### config.mk
export PLATFORM = ihp-sg13g2
export DESIGN_NAME = operand_fetch_flat
export DESIGN_NICKNAME = d
export VERILOG_FILES = /design/src/rtl/operand_fetch_if.sv /design/src/rtl/operand_fetch.sv /design/src/flat_wrapper.sv
export SDC_FILE = /design/constraint.sdc
export NUM_CORES = 1
export LEC_CHECK = 0
export ABC_AREA = 1
export BUFFER_PORTS_ARGS = -buffer_cell sg13g2_buf_2
export CAP_MARGIN = 5
export CORE_ASPECT_RATIO = 1.4
export CORE_MARGIN = 30
export CORE_UTILIZATION = 56
export CTS_CLUSTER_SIZE = 4
export DETAILED_ROUTE_END_ITERATION = 8
export HOLD_SLACK_MARGIN = 0.1
export PLACE_DENSITY = 0.9
export SETUP_SLACK_MARGIN = 0.05
export SLEW_MARGIN = 20
export SYNTH_ARGS = -nofsm -noshare
export SYNTH_HDL_FRONTEND = slang
export SYNTH_SLANG_ARGS = --single-unit
### constraint.sdc
create_clock -name clk -period 1 [get_ports clk]
set_input_delay 0.15 -clock clk [delete_from_list [all_inputs] [get_ports clk]]
set_output_delay 0.15 -clock clk [all_outputs]
set_load 0.01 [all_outputs]
### src/rtl/operand_fetch_if.sv
// operand_fetch_if: decode-side issue, write-back and ALU-side operand signals
// of the register-read stage, bundled with directional modports.
interface operand_fetch_if #(
  parameter int DATA_W = 16,
  parameter int ADDR_W = 4,
  parameter int OP_W   = 4
);
  logic              in_valid;
  logic              in_ready;
  logic [ADDR_W-1:0] in_rs_addr;
  logic [ADDR_W-1:0] in_rt_addr;
  logic [OP_W-1:0]   in_op;
  logic [ADDR_W-1:0] in_rd_addr;
  logic              in_we;
  logic              wb_en;
  logic [ADDR_W-1:0] wb_addr;
  logic [DATA_W-1:0] wb_data;
  logic              out_valid;
  logic              out_ready;
  logic [DATA_W-1:0] out_rs;
  logic [DATA_W-1:0] out_rt;
  logic [OP_W-1:0]   out_op;
  logic [ADDR_W-1:0] out_rd_addr;
  logic              out_we;

  // The register-read stage itself.
  modport slave (
    input  in_valid, in_rs_addr, in_rt_addr, in_op, in_rd_addr, in_we,
    input  wb_en, wb_addr, wb_data, out_ready,
    output in_ready, out_valid, out_rs, out_rt, out_op, out_rd_addr, out_we
  );

  // Decode / write-back / execute side driving the stage.
  modport master (
    output in_valid, in_rs_addr, in_rt_addr, in_op, in_rd_addr, in_we,
    output wb_en, wb_addr, wb_data, out_ready,
    input  in_ready, out_valid, out_rs, out_rt, out_op, out_rd_addr, out_we
  );
endinterface

### src/rtl/operand_fetch.sv
// operand_fetch: register-read stage for the 16-bit ALU. Holds the register
// file, reads two sources with write-back bypass, and presents registered
// operands plus opcode through a valid/ready handshake (latency 1).
module operand_fetch #(
  parameter int DATA_W   = 16,
  parameter int ADDR_W   = 4,
  parameter int OP_W     = 4,
  parameter int ZERO_REG = 1
) (
  input logic           clk,
  input logic           rst_n,
  operand_fetch_if.slave bus
);

  localparam int NREG = 1 << ADDR_W;

  logic [DATA_W-1:0] regs [NREG];

  logic              vld_p1;
  logic [DATA_W-1:0] rs_p1;
  logic [DATA_W-1:0] rt_p1;
  logic [OP_W-1:0]   op_p1;
  logic [ADDR_W-1:0] rd_p1;
  logic              we_p1;
  logic [ADDR_W-1:0] rs_addr_p1;
  logic [ADDR_W-1:0] rt_addr_p1;

  logic              accept_p0;
  logic              stall_p1;
  logic [DATA_W-1:0] rs_p0;
  logic [DATA_W-1:0] rt_p0;
  logic              snoop_rs_p1;
  logic              snoop_rt_p1;

  // Register 0 is hard-wired to zero only when ZERO_REG is set.
  function automatic logic is_zero_reg(input logic [ADDR_W-1:0] a);
    return (ZERO_REG != 0) && (a == '0);
  endfunction

  // Source read: zero register wins, then same-cycle write-back, then the file.
  function automatic logic [DATA_W-1:0] read_src(
    input logic [ADDR_W-1:0] a,
    input logic [DATA_W-1:0] stored,
    input logic              wen,
    input logic [ADDR_W-1:0] waddr,
    input logic [DATA_W-1:0] wdata
  );
    if (is_zero_reg(a)) return '0;
    if (wen && (waddr == a)) return wdata;
    return stored;
  endfunction

  // ---- stage p0: read / bypass / handshake ----
  assign bus.in_ready = !vld_p1 || bus.out_ready;
  assign accept_p0    = bus.in_valid && bus.in_ready;
  assign stall_p1     = vld_p1 && !bus.out_ready;

  assign rs_p0 = read_src(bus.in_rs_addr, regs[bus.in_rs_addr], bus.wb_en, bus.wb_addr, bus.wb_data);
  assign rt_p0 = read_src(bus.in_rt_addr, regs[bus.in_rt_addr], bus.wb_en, bus.wb_addr, bus.wb_data);

  // A held operand follows write-back to its source while the ALU stalls.
  assign snoop_rs_p1 = bus.wb_en && (bus.wb_addr == rs_addr_p1) && !is_zero_reg(rs_addr_p1);
  assign snoop_rt_p1 = bus.wb_en && (bus.wb_addr == rt_addr_p1) && !is_zero_reg(rt_addr_p1);

  // Register file write port; writes to the zero register are dropped.
  always_ff @(posedge clk or negedge rst_n) begin
    if (!rst_n) begin
      for (int i = 0; i < NREG; i++) regs[i] <= '0;
    end else if (bus.wb_en && !is_zero_reg(bus.wb_addr)) begin
      regs[bus.wb_addr] <= bus.wb_data;
    end
  end

  // ---- stage p1: output register toward the ALU ----
  // Load on accept, drain on consume, hold and snoop write-back while stalled.
  always_ff @(posedge clk or negedge rst_n) begin
    if (!rst_n) begin
      vld_p1     <= 1'b0;
      rs_p1      <= '0;
      rt_p1      <= '0;
      op_p1      <= '0;
      rd_p1      <= '0;
      we_p1      <= 1'b0;
      rs_addr_p1 <= '0;
      rt_addr_p1 <= '0;
    end else if (accept_p0) begin
      vld_p1     <= 1'b1;
      rs_p1      <= rs_p0;
      rt_p1      <= rt_p0;
      op_p1      <= bus.in_op;
      rd_p1      <= bus.in_rd_addr;
      we_p1      <= bus.in_we;
      rs_addr_p1 <= bus.in_rs_addr;
      rt_addr_p1 <= bus.in_rt_addr;
    end else begin
      if (bus.out_ready) vld_p1 <= 1'b0;
      if (stall_p1 && snoop_rs_p1) rs_p1 <= bus.wb_data;
      if (stall_p1 && snoop_rt_p1) rt_p1 <= bus.wb_data;
    end
  end

  assign bus.out_valid   = vld_p1;
  assign bus.out_rs      = rs_p1;
  assign bus.out_rt      = rt_p1;
  assign bus.out_op      = op_p1;
  assign bus.out_rd_addr = rd_p1;
  assign bus.out_we      = we_p1;

endmodule
### src/flat_wrapper.sv
// flat-port wrapper written by rule: the top's interface ports become plain ports
module operand_fetch_flat 
#(
  parameter int DATA_W   = 16,
  parameter int ADDR_W   = 4,
  parameter int OP_W     = 4,
  parameter int ZERO_REG = 1
)
  (clk, rst_n, bus_in_valid, bus_in_rs_addr, bus_in_rt_addr, bus_in_op, bus_in_rd_addr, bus_in_we, bus_wb_en, bus_wb_addr, bus_wb_data, bus_out_ready, bus_in_ready, bus_out_valid, bus_out_rs, bus_out_rt, bus_out_op, bus_out_rd_addr, bus_out_we);
  operand_fetch_if #(.DATA_W(DATA_W), .ADDR_W(ADDR_W), .OP_W(OP_W)) bus_i ();
  input logic clk;
  input logic rst_n;
  input wire logic [$bits(bus_i.in_valid)-1:0] bus_in_valid;
  input wire logic [$bits(bus_i.in_rs_addr)-1:0] bus_in_rs_addr;
  input wire logic [$bits(bus_i.in_rt_addr)-1:0] bus_in_rt_addr;
  input wire logic [$bits(bus_i.in_op)-1:0] bus_in_op;
  input wire logic [$bits(bus_i.in_rd_addr)-1:0] bus_in_rd_addr;
  input wire logic [$bits(bus_i.in_we)-1:0] bus_in_we;
  input wire logic [$bits(bus_i.wb_en)-1:0] bus_wb_en;
  input wire logic [$bits(bus_i.wb_addr)-1:0] bus_wb_addr;
  input wire logic [$bits(bus_i.wb_data)-1:0] bus_wb_data;
  input wire logic [$bits(bus_i.out_ready)-1:0] bus_out_ready;
  output wire logic [$bits(bus_i.in_ready)-1:0] bus_in_ready;
  output wire logic [$bits(bus_i.out_valid)-1:0] bus_out_valid;
  output wire logic [$bits(bus_i.out_rs)-1:0] bus_out_rs;
  output wire logic [$bits(bus_i.out_rt)-1:0] bus_out_rt;
  output wire logic [$bits(bus_i.out_op)-1:0] bus_out_op;
  output wire logic [$bits(bus_i.out_rd_addr)-1:0] bus_out_rd_addr;
  output wire logic [$bits(bus_i.out_we)-1:0] bus_out_we;
  assign bus_i.in_valid = bus_in_valid;
  assign bus_i.in_rs_addr = bus_in_rs_addr;
  assign bus_i.in_rt_addr = bus_in_rt_addr;
  assign bus_i.in_op = bus_in_op;
  assign bus_i.in_rd_addr = bus_in_rd_addr;
  assign bus_i.in_we = bus_in_we;
  assign bus_i.wb_en = bus_wb_en;
  assign bus_i.wb_addr = bus_wb_addr;
  assign bus_i.wb_data = bus_wb_data;
  assign bus_i.out_ready = bus_out_ready;
  assign bus_in_ready = bus_i.in_ready;
  assign bus_out_valid = bus_i.out_valid;
  assign bus_out_rs = bus_i.out_rs;
  assign bus_out_rt = bus_i.out_rt;
  assign bus_out_op = bus_i.out_op;
  assign bus_out_rd_addr = bus_i.out_rd_addr;
  assign bus_out_we = bus_i.out_we;
  operand_fetch #(.DATA_W(DATA_W), .ADDR_W(ADDR_W), .OP_W(OP_W), .ZERO_REG(ZERO_REG)) u_core (.clk(clk), .rst_n(rst_n), .bus(bus_i));
endmodule
==> results of run 1 <==
-- power breakdown --
part | internal (uW) | switching (uW)
combinational | 2390 | 5020
clock | 14100 | 5870
sequential | 18600 | 1680
-- sequential cells by signal, indices dropped and copies added (netlist names) --
signal                  count
u_core.regs               240
u_core.bus.out_rs          16
u_core.bus.out_rt          16
u_core.bus.out_op           4
u_core.bus.out_rd_addr      4
u_core.rs_addr_p1           4
u_core.rt_addr_p1           4
u_core.bus.out_valid        1
u_core.bus.out_we           1
-- Yosys cell counts (6+ instances only) --
library cell,instances,area (um2)
a21oi_1,171,1550
o21ai_1,289,2620
inv_4,9,98.0
buf_2,76,689
xor2_1,6,87.1
dfrbpq_1,290,14200
mux2_1,9,163
nor3_1,14,127
nor2b_1,37,336
buf_4,52,755
buf_8,40,943
buf_1,23,167
inv_1,157,855
nand2_1,830,6020
nand2b_1,28,254
nor2_2,28,305
nand3_1,146,1320
a21oi_2,14,203
nor2_1,141,1020
-- area by class of cell --
type / instances / area share (%)
timing repair buffer: 602 / 17.4
clock buffer: 100 / 10.6
sequential: 290 / 34.0
clock inverter: 1 / 0.0174
inverter: 173 / 2.47
multi-input combinational: 1737 / 35.6
-- logic make-up after synthesis --
kind of cell	Yosys count	share of synthesized area (%)
muxes	9	0.505
buffers and inverters	369	11.8
xor gates and xnor gates	10	0.449
and+or+nand+nor	1240	29.7
AOI/OAI and AO/OA	478	13.7
DFF	290	43.9
-- per-stage QoR --
stage | area (um2) | instances | util (%)
after floorplan | 32500 | 2396 | -
after global placement | 36000 | 2758 | 62.8
after detailed placement | 36100 | 2761 | 62.8
after CTS | 41000 | 2883 | 71.4
after global routing | 41800 | 2903 | 72.8
final | 41800 | 2903 | 72.8
-- layer usage --
metal	vias to the layer above	GRT usage (%)	part of all wire, %
Metal1	8858	-	-
Metal2	11300	42.4	34
Metal3	4601	21.6	31
Metal4	1120	12.8	31
Metal5	-	0.222	3.4
-- worst max-delay path by stage --
stage	cells past startpoint	slack, ns	to
2_1_floorplan	10	-0.02	u_core.bus.out_rs[10]$_DFFE_PN0P_
3_3_place_gp	11	-0.41	u_core.bus.out_rt[10]$_DFFE_PN0P_
3_5_place_dp	11	-0.45	u_core.bus.out_rt[10]$_DFFE_PN0P_
4_1_cts	8	-0.28	u_core.bus.out_rt[13]$_DFFE_PN0P_
5_1_grt	9	-0.45	u_core.bus.out_rt[14]$_DFFE_PN0P_
6_report	11	-0.53	u_core.bus.out_rt[14]$_DFFE_PN0P_
-- worst max-delay path: cells and delay by family --
family / cells / cell delay [ns]
compound gates: 1 / 0.13
buf+inv: 3 / 0.56
simple gates: 7 / 0.86
-- what timing repair did --
item                                    CTS  global route
gates resized for setup                  41           125
pin swaps                                13            32
setup buffers                             9            20
hold buffers                             12             0
endpoints found under the hold margin    12             0
endpoints found under the setup margin   51           141
==> summary.txt, run 1 <==
Hold path
  • Hold depth: 4
  • Hold endpoint: u_core.rt_addr_p1[3]$_DFFE_PN0P_
  • Worst hold path type: in -> reg
  • Hold_sp: bus_in_rt_addr[3]

Layout
  • Register area: 14200 um2
  • Final net count: 2936
  • Most common cell after layout, fill and taps aside: nand2_1
  • Most frequent cells in the layout: 804 x nand2_1, 289 x o21ai_1, 287 x dfrbpq_1
  • Area of the multi-input gates: 14900 um2
  • Fillcell total: 1632
  • Share of layout cells above drive strength 1: 23.2%
  • Area Growth Syn to Fin: 29.3%
  • Antenna Cells: 0

Pwr
  • Pwr/cell area: 1140 nW/um2
  • Pleak: 1.54 uW
  • Max VDD drop: 51200 uV
  • Pwr Total: 47600 uW

Placement
  • DP Wirelength: 67400 um
  • Dpl ws: -0.454 ns
  • GPL Wtd Cong: 0.566
  • Port bufs: 84

GRT
  • Number of global-route vias before repair: 21.8k
  • GRT Residual Overflow: 0
  • GR Util All Layers: 18.4%
  • Initial antenna violation count: 0
  • Largest net degree at the start of global routing: 17
  • Global-route wire length before repair: 184000 um

Floorplan
  • Ports: 85
  • Initial Utilization: 56.3%
  • Row cnt: 75
  • Die ar.: 90600 um2
  • Die height: 344 um
  • Core Region: 57400 um2
  • Tap cell count: 0
  • Die W: 263 um

Logic synthesis
  • Syn avg cell area: 13.5 um2
  • Cell area after synthesis: 32300 um2
  • Seq/Total Area, Yosys: 43.9%
  • Cell count after synthesis: 2396
  • Post-synth cell types: 31
  • Yosys warnings: 1
  • Post-Synthesis Net Count: 2438
  • Flops & latches, synth: 290
  • Post-synth top flop: dfrbpq_1

Setup path
  • Max stage delay on crit path: 0.28 ns
  • Origin of the worst setup path: bus_in_rt_addr[0]
  • R2R Setup Slk: -0.50 ns
  • Worst endpoint required time: 1.18 ns
  • Crit-path cells: buf_2 -> buf_1 -> buf_1 -> nand3_1 -> nand2_1 -> nand2_1 -> nand2_1 -> nor2b_1 -> nand2_2 -> nand2_1 -> a21oi_2
  • Crit Reg-Reg Endpoint: u_core.bus.out_rt[14]$_DFFE_PN0P_
  • CP startpoint kind: input pin
  • CP max-delay cell: buf_1
  • Arrival @ worst endpoint: 1.71 ns
  • CP most frequent cell: nand2_1
  • Critical path class: in -> reg
  • Crit. End Element: register
  • Worst-path fanout max: 8
  • R2R depth: 10
  • Reg-to-Reg Start: u_core.regs[174]$_DFFE_PN0P_

STA
  • Setup tns final: -17.89 ns
  • Tmin final: 1.53 ns
  • Final setup fails: 96
  • Final worst setup slack: -0.534 ns
  • Worst Tran Pin Value: 0.355 ns
  • Fmax: 0.652 GHz
  • Final Hold Viols: 0
  • Slew HR: 85.8%
  • Pins Over Slew Limit: 0
  • RSZ-0062 raised after global routing: true
  • Tcrit/Tclk final: 153%
  • Max-fanout violation count: 1
  • Min Hold Slack: 0.180 ns
  • Clock skew: 0.0200 ns

Detailed routing
  • Final antenna-violating net count: 0
  • Routed len/inst: 51.0 um
  • WL Metal2: 49800 um
  • DRC violations left: 0
  • Via count: 25.8k
  • Drt pass-1 iters: 9
  • Vias/cell: 8.90
  • Drt total wl: 148000 um
  • Iter 0 DRT Violations: 4882
  • Detail Route Metal4 WL: 46600 um
  • Wire length on Metal3: 46600 um

Flow run
  • Maxcap violations: 0

Clock tree
  • Clock sink count: 290
  • CTS tree: built
  • CTS max path bufs: 3
  • # H-tree levels: 4
  • Root buf cell: buf_16
  • Cts bufs inserted: 90
  • Clock slew at reported path FFs: 0.02 ns
  • Worst-Skew Late Latency: 0.34 ns

Status
  • Status: finished with violations
  • Failing checks: max-fanout violations, negative setup slack
Power figures use the tool's default switching activity.
==> run 2: changes to the inputs <==
- PLACE_DENSITY: 0.9 -> 0.75
- SKIP_CTS_REPAIR_TIMING: unset -> 1
- SLEW_MARGIN: 20 -> 40
==> run 2 against run 1 <==
Compared with the run above:
- the flow still finishes with violations (max-fanout violations, negative setup slack)
- sequential cell count did not move
- total power fell by 6.6%
- maximum frequency rose by 26%
- global-route usage fell by 5.8 points
- combinational power fell by 24%
- worst hold slack got worse by 0.059 ns
- critical path type is now reg -> reg
- critical endpoint is now u_core.bus.out_rs[11]$_DFFE_PN0P_
==> summary.txt, run 2 (synthesis gave the netlist of run 1 again) <==
Status
  • Status: finished with violations
  • Failing checks: max-fanout violations, negative setup slack

STA
  • Setup tns final: -5.03 ns
  • Final worst setup slack: -0.220 ns
  • Final setup fails: 33
  • Tcrit/Tclk final: 122%
  • Final Hold Viols: 0
  • Min Hold Slack: 0.121 ns
  • Pins Over Slew Limit: 0
  • Tmin final: 1.22 ns
  • Max-fanout violation count: 1
  • Slew HR: 88.0%
  • Worst Tran Pin Value: 0.300 ns
  • RSZ-0062 raised after global routing: true
  • Fmax: 0.820 GHz
  • Clock skew: 0.00904 ns

Floorplan
  • Die ar.: 90600 um2
  • Die height: 344 um
  • Tap cell count: 0
  • Die W: 263 um
  • Row cnt: 75
  • Initial Utilization: 56.3%
  • Ports: 85
  • Core Region: 57400 um2

Detailed routing
  • Via count: 19.2k
  • Final antenna-violating net count: 0
  • DRC violations left: 0
  • Vias/cell: 6.66
  • Drt pass-1 iters: 5
  • Routed len/inst: 31.3 um
  • Drt total wl: 90100 um
  • Iter 0 DRT Violations: 1587

Hold path
  • Hold endpoint: u_core.bus.out_rs[9]$_DFFE_PN0P_
  • Hold_sp: bus_wb_data[9]
  • Hold depth: 5
  • Worst hold path type: in -> reg

GRT
  • GR Util All Layers: 12.5%
  • GRT Residual Overflow: 0
  • Initial antenna violation count: 0
  • Number of global-route vias before repair: 17.8k
  • Global-route wire length before repair: 130000 um
  • Largest net degree at the start of global routing: 17

Clock tree
  • CTS tree: built
  • Root buf cell: buf_16
  • Clock sink count: 290
  • Cts bufs inserted: 90
  • # H-tree levels: 4
  • Worst-Skew Late Latency: 0.32 ns
  • Clock slew at reported path FFs: 0.02 ns
  • CTS max path bufs: 3

Layout
  • Max FFs per register: 240
  • Area Growth Syn to Fin: 27.7%
  • Most common cell after layout, fill and taps aside: nand2_1
  • Final net count: 2913
  • Fin util: 71.9%
  • Most flops, register: u_core.regs
  • Most frequent cells in the layout: 830 x nand2_1, 289 x o21ai_1, 288 x dfrbpq_1
  • Share of layout cells above drive strength 1: 20.1%
  • Antenna Cells: 0
  • Final Non-Filler Cells: 2881

Pwr
  • Pleak: 1.41 uW
  • Combinational Power Share: 12.6%
  • Reg power frac: 44.5%
  • Pwr/cell area: 1080 nW/um2
  • Max VDD drop: 40000 uV
  • Switching Share: 21.4%
  • Internal power: 35000 uW
  • Clk network pwr share: 43.0%
  • Net switching power: 9500 uW

Setup path
  • Reg-to-Reg Start: u_core.bus.out_valid$_DFFE_PN0P_
  • Max stage delay on crit path: 0.21 ns
  • Crit. End Element: register
  • R2R Setup Slk: -0.22 ns
  • Crit Reg-Reg Endpoint: u_core.bus.out_rs[11]$_DFFE_PN0P_
  • CP max-delay cell: nand3b_1
  • Worst-path fanout max: 8
  • R2R depth: 7
  • Critical path class: reg -> reg
  • Crit-path cells: nor2b_2 -> nand3_1 -> nand3b_1 -> buf_8 -> buf_4 -> a21oi_1 -> a21oi_2
  • Arrival @ worst endpoint: 1.41 ns
  • Worst endpoint required time: 1.19 ns
  • CP startpoint kind: register

Flow run
  • Maxcap violations: 0

Placement
  • GPL Wtd Cong: 0.559
  • Placed insts: 2754
  • DP Wirelength: 65700 um
  • Port bufs: 84
run 2: how the worst max path moves through the flow:
stage	start	end	cells past startpoint
6_report	u_core.bus.out_valid$_DFFE_PN0P_	u_core.bus.out_rs[11]$_DFFE_PN0P_	7
5_1_grt	u_core.rs_addr_p1[3]$_DFFE_PN0P_	u_core.bus.out_rs[11]$_DFFE_PN0P_	7
4_1_cts	u_core.bus.out_valid$_DFFE_PN0P_	u_core.bus.out_rt[6]$_DFFE_PN0P_	6
3_5_place_dp	bus_in_rs_addr[2]	u_core.bus.out_rs[15]$_DFFE_PN0P_	15
3_3_place_gp	bus_in_rt_addr[2]	u_core.bus.out_rt[13]$_DFFE_PN0P_	11
2_1_floorplan	bus_wb_addr[1]	u_core.bus.out_rs[10]$_DFFE_PN0P_	10
run 2: critical path: cells and delay by family (launching register included):
| family | cells | cell delay [ns] |
|---|---|---|
| AND/OR/NAND/NOR | 3 | 0.45 |
| buffers and inverters | 2 | 0.24 |
| AO/OA/AOI/OAI | 2 | 0.21 |
| flip-flops | 1 | 0.18 |
run 2: layout make-up:
class / instances / area, um2
Clock inverter: 1 / 7.26
Multi-Input combinational cell: 1737 / 14500
Timing Repair Buffer: 579 / 7160
Inverter: 173 / 1030
Clock buffer: 101 / 4430
Fill cell: 2445 / 16100
Sequential cell: 290 / 14200
run 2: metrics by stage:
stage	worst slack (ns)	cell area, um2	power (uW)
CTS	-0.150	40700	44000
detailed placement	-0.450	36300	24900
global placement	-0.366	36300	24700
global route	-0.249	41300	45600
floorplan	-0.0215	32500	22700
finish	-0.220	41300	44500
run 2: power groups by stage:
stage	Sequential [uW]	Clock (uW)	Combinational, uW
floorplan	19400	0	3290
global placement	19700	0	4970
detailed placement	19800	0	5180
CTS	19700	19000	5310
global route	19900	19600	6130
finish	19800	19100	5600
run 2: per-layer routing:
| layer | vias to the layer above | share of wire (%) | GRT usage, % | wire, um |
|---|---|---|---|---|
| Metal1 | 8833 | - | - | - |
| Metal2 | 8827 | 48 | 32.3 | 42900 |
| Metal3 | 1485 | 39 | 17.8 | 35500 |
| Metal4 | 35 | 13 | 1.68 | 11500 |
| Metal5 | - | 0.24 | 0 | 213 |
==> run 3: changes to the inputs <==
- CORE_ASPECT_RATIO: 1.4 -> 0.5
- MAX_ROUTING_LAYER: unset -> Metal4
- PLACE_DENSITY: 0.75 -> 0.77
==> run 3 against run 2 <==
Compared with the run above:
- the run still ends with max-fanout violations, negative setup slack unresolved
- worst hold slack got worse by 0.0098 ns
- combinational power rose by 7.7%
- cell area rose by 1.7%
- global-route usage rose by 4.6 points
- first-iteration DRC count fell by 0.82%
- setup slack got worse by 0.13 ns
- utilization rose by 2.5 points
- critical path depth rose by 2
- via count barely moved
- non-clock buffer count rose by 56
- register-to-register slack got worse by 0.13 ns
- largest cell class unchanged
- highest routed layer is now Metal4
==> summary.txt, run 3 (synthesis gave the netlist of run 1 again) <==
Status
  • Status: finished with violations
  • Failing checks: max-fanout violations, negative setup slack

Setup path
  • CP max-delay cell: nand2b_2
  • Crit path buffers/inverters: 3
  • R2R depth: 9
  • Stages on worst setup path: 9
  • CP startpoint kind: register
  • Max stage delay on crit path: 0.24 ns
  • Origin of the worst setup path: u_core.bus.out_valid$_DFFE_PN0P_
  • Reg-to-Reg Start: u_core.bus.out_valid$_DFFE_PN0P_
  • Worst-path fanout max: 4
  • Delay-heaviest family, CP: simple AND/OR/NAND/NOR gates
  • CP Capture Point: u_core.bus.out_rt[14]$_DFFE_PN0P_
  • Crit-path cells: nor2b_2 -> buf_2 -> nand3_1 -> nand2b_2 -> nand2_2 -> buf_8 -> buf_8 -> nor2_2 -> a21oi_2
  • Arrival @ worst endpoint: 1.54 ns
  • Worst endpoint required time: 1.19 ns
  • CP most frequent cell: buf_8
  • Crit Reg-Reg Endpoint: u_core.bus.out_rt[14]$_DFFE_PN0P_
  • R2R Setup Slk: -0.35 ns
  • Crit. End Element: register
  • Critical path class: reg -> reg

Hold path
  • Hold depth: 5
  • Worst hold path type: in -> reg

Detailed routing
  • Drt pass-1 iters: 5
  • Vias/cell: 6.53
  • Drt total wl: 93400 um
  • Wire length on Metal3: 43600 um
  • Final antenna-violating net count: 0
  • WL Metal2: 41500 um
  • Iter 0 DRT Violations: 1574
  • DRC violations left: 0
  • Routed len/inst: 31.8 um
  • Detail Route Metal4 WL: 8400 um
  • Via count: 19.2k

Placement
  • GPL Wtd Cong: 0.650
  • Dpl ws: -0.390 ns
  • DP Wirelength: 64600 um
  • Placed insts: 2813
  • Port bufs: 84

STA
  • Worst Tran Pin Value: 0.323 ns
  • RSZ-0062 raised after global routing: true
  • Min Hold Slack: 0.111 ns
  • Final worst setup slack: -0.350 ns
  • Max-fanout violation count: 1
  • Fmax: 0.741 GHz
  • Tmin final: 1.35 ns
  • Final setup fails: 46
  • Slew HR: 87.1%
  • Pins Over Slew Limit: 0
  • Setup tns final: -10.26 ns
  • Tcrit/Tclk final: 135%
  • Clock skew: 0.0110 ns
  • Final Hold Viols: 0

Floorplan
  • Die height: 230 um
  • Tap cell count: 0
  • Ports: 85
  • Row cnt: 44
  • Die ar.: 91900 um2
  • Core Region: 56400 um2
  • Initial Utilization: 57.3%
  • Die W: 400 um

GRT
  • Initial antenna violation count: 0
  • GR Util All Layers: 17.1%
  • Global-route wire length before repair: 133000 um
  • Largest net degree at the start of global routing: 17
  • GRT Residual Overflow: 0
  • Number of global-route vias before repair: 18.2k

Layout
  • Most flops, register: u_core.regs
  • Share of layout cells above drive strength 1: 20.9%
  • Antenna Cells: 0
  • Fillcell total: 2256
  • Area Growth Syn to Fin: 29.9%
  • Most frequent cells in the layout: 830 x nand2_1, 289 x o21ai_1, 289 x dfrbpq_1
  • Final Non-Filler Cells: 2937
  • Final net count: 2969
  • Most common cell after layout, fill and taps aside: nand2_1
  • Max FFs per register: 240

Clock tree
  • Cts bufs inserted: 90
  • Root buf cell: buf_16
  • Worst-Skew Late Latency: 0.33 ns
  • Clock slew at reported path FFs: 0.02 ns
  • CTS tree: built
  • # H-tree levels: 4
  • CTS max path bufs: 3
  • Clock sink count: 290

Pwr
  • Pwr/cell area: 1080 nW/um2
  • Pwr Total: 45200 uW
  • Pleak: 1.33 uW
  • Max VDD drop: 29100 uV

Flow run
  • Maxcap violations: 0
[run 3: cell count changes in the layout (fill, tap and decap cells not counted), moves of 8 or more]
cell,before,now
buf_2,170,191
a21oi_1,157,146
buf_8,86,119
buf_1,182,224
nor2_2,38,46
a21oi_2,28,39
nor2_1,131,123
buf_4,121,87
[run 3: power by group]
group	switching, uW	internal, uW
combinational	3510	2520
sequential	1130	18600
clock	5340	14100
total	9980	35200
[run 3: layout make-up]
class / count / area, um2 / area share [%]
clock buffers: 101 / 4430 / 10.5
repair buffers: 635 / 7780 / 18.5
clock inverters: 1 / 7.26 / 0.0173
flip-flops and latches: 290 / 14200 / 33.8
inverters: 173 / 1030 / 2.45
multi-input cells: 1737 / 14500 / 34.6
[run 3: how the worst min path moves through the flow]
stage	start	to	slack (ns)
6_report	bus_out_ready	u_core.bus.out_valid$_DFFE_PN0P_	0.11
3_5_place_dp	u_core.regs[156]$_DFFE_PN0P_	u_core.regs[156]$_DFFE_PN0P_	0.28
3_3_place_gp	u_core.regs[156]$_DFFE_PN0P_	u_core.regs[156]$_DFFE_PN0P_	0.28
5_1_grt	bus_out_ready	u_core.bus.out_valid$_DFFE_PN0P_	0.09
2_1_floorplan	rst_n	u_core.bus.out_op[0]$_DFFE_PN0P_	0.25
4_1_cts	bus_in_rd_addr[3]	u_core.bus.out_rd_addr[3]$_DFFE_PN0P_	-0.03
[run 3: metal layers]
layer	up-vias	part of all wire, %	track usage, %
Metal3	1314	47	21.3
Metal2	8941	44	28.2
Metal1	8931	-	-
Metal5	-	0	-
Metal4	0	9.0	0.486
[run 3: worst min-delay path, delay by kind of cell]
family / cells / cell delay [ns]
buf+inv: 3 / 0.17
simple gates: 2 / 0.08
[run 3: per-stage QoR]
step / instance area (um2) / utilization [%]
floorplan: 32500 / -
global placement: 36700 / 65.1
detailed placement: 36800 / 65.1
CTS: 41200 / 73.0
global route: 42000 / 74.4
finish: 42000 / 74.4
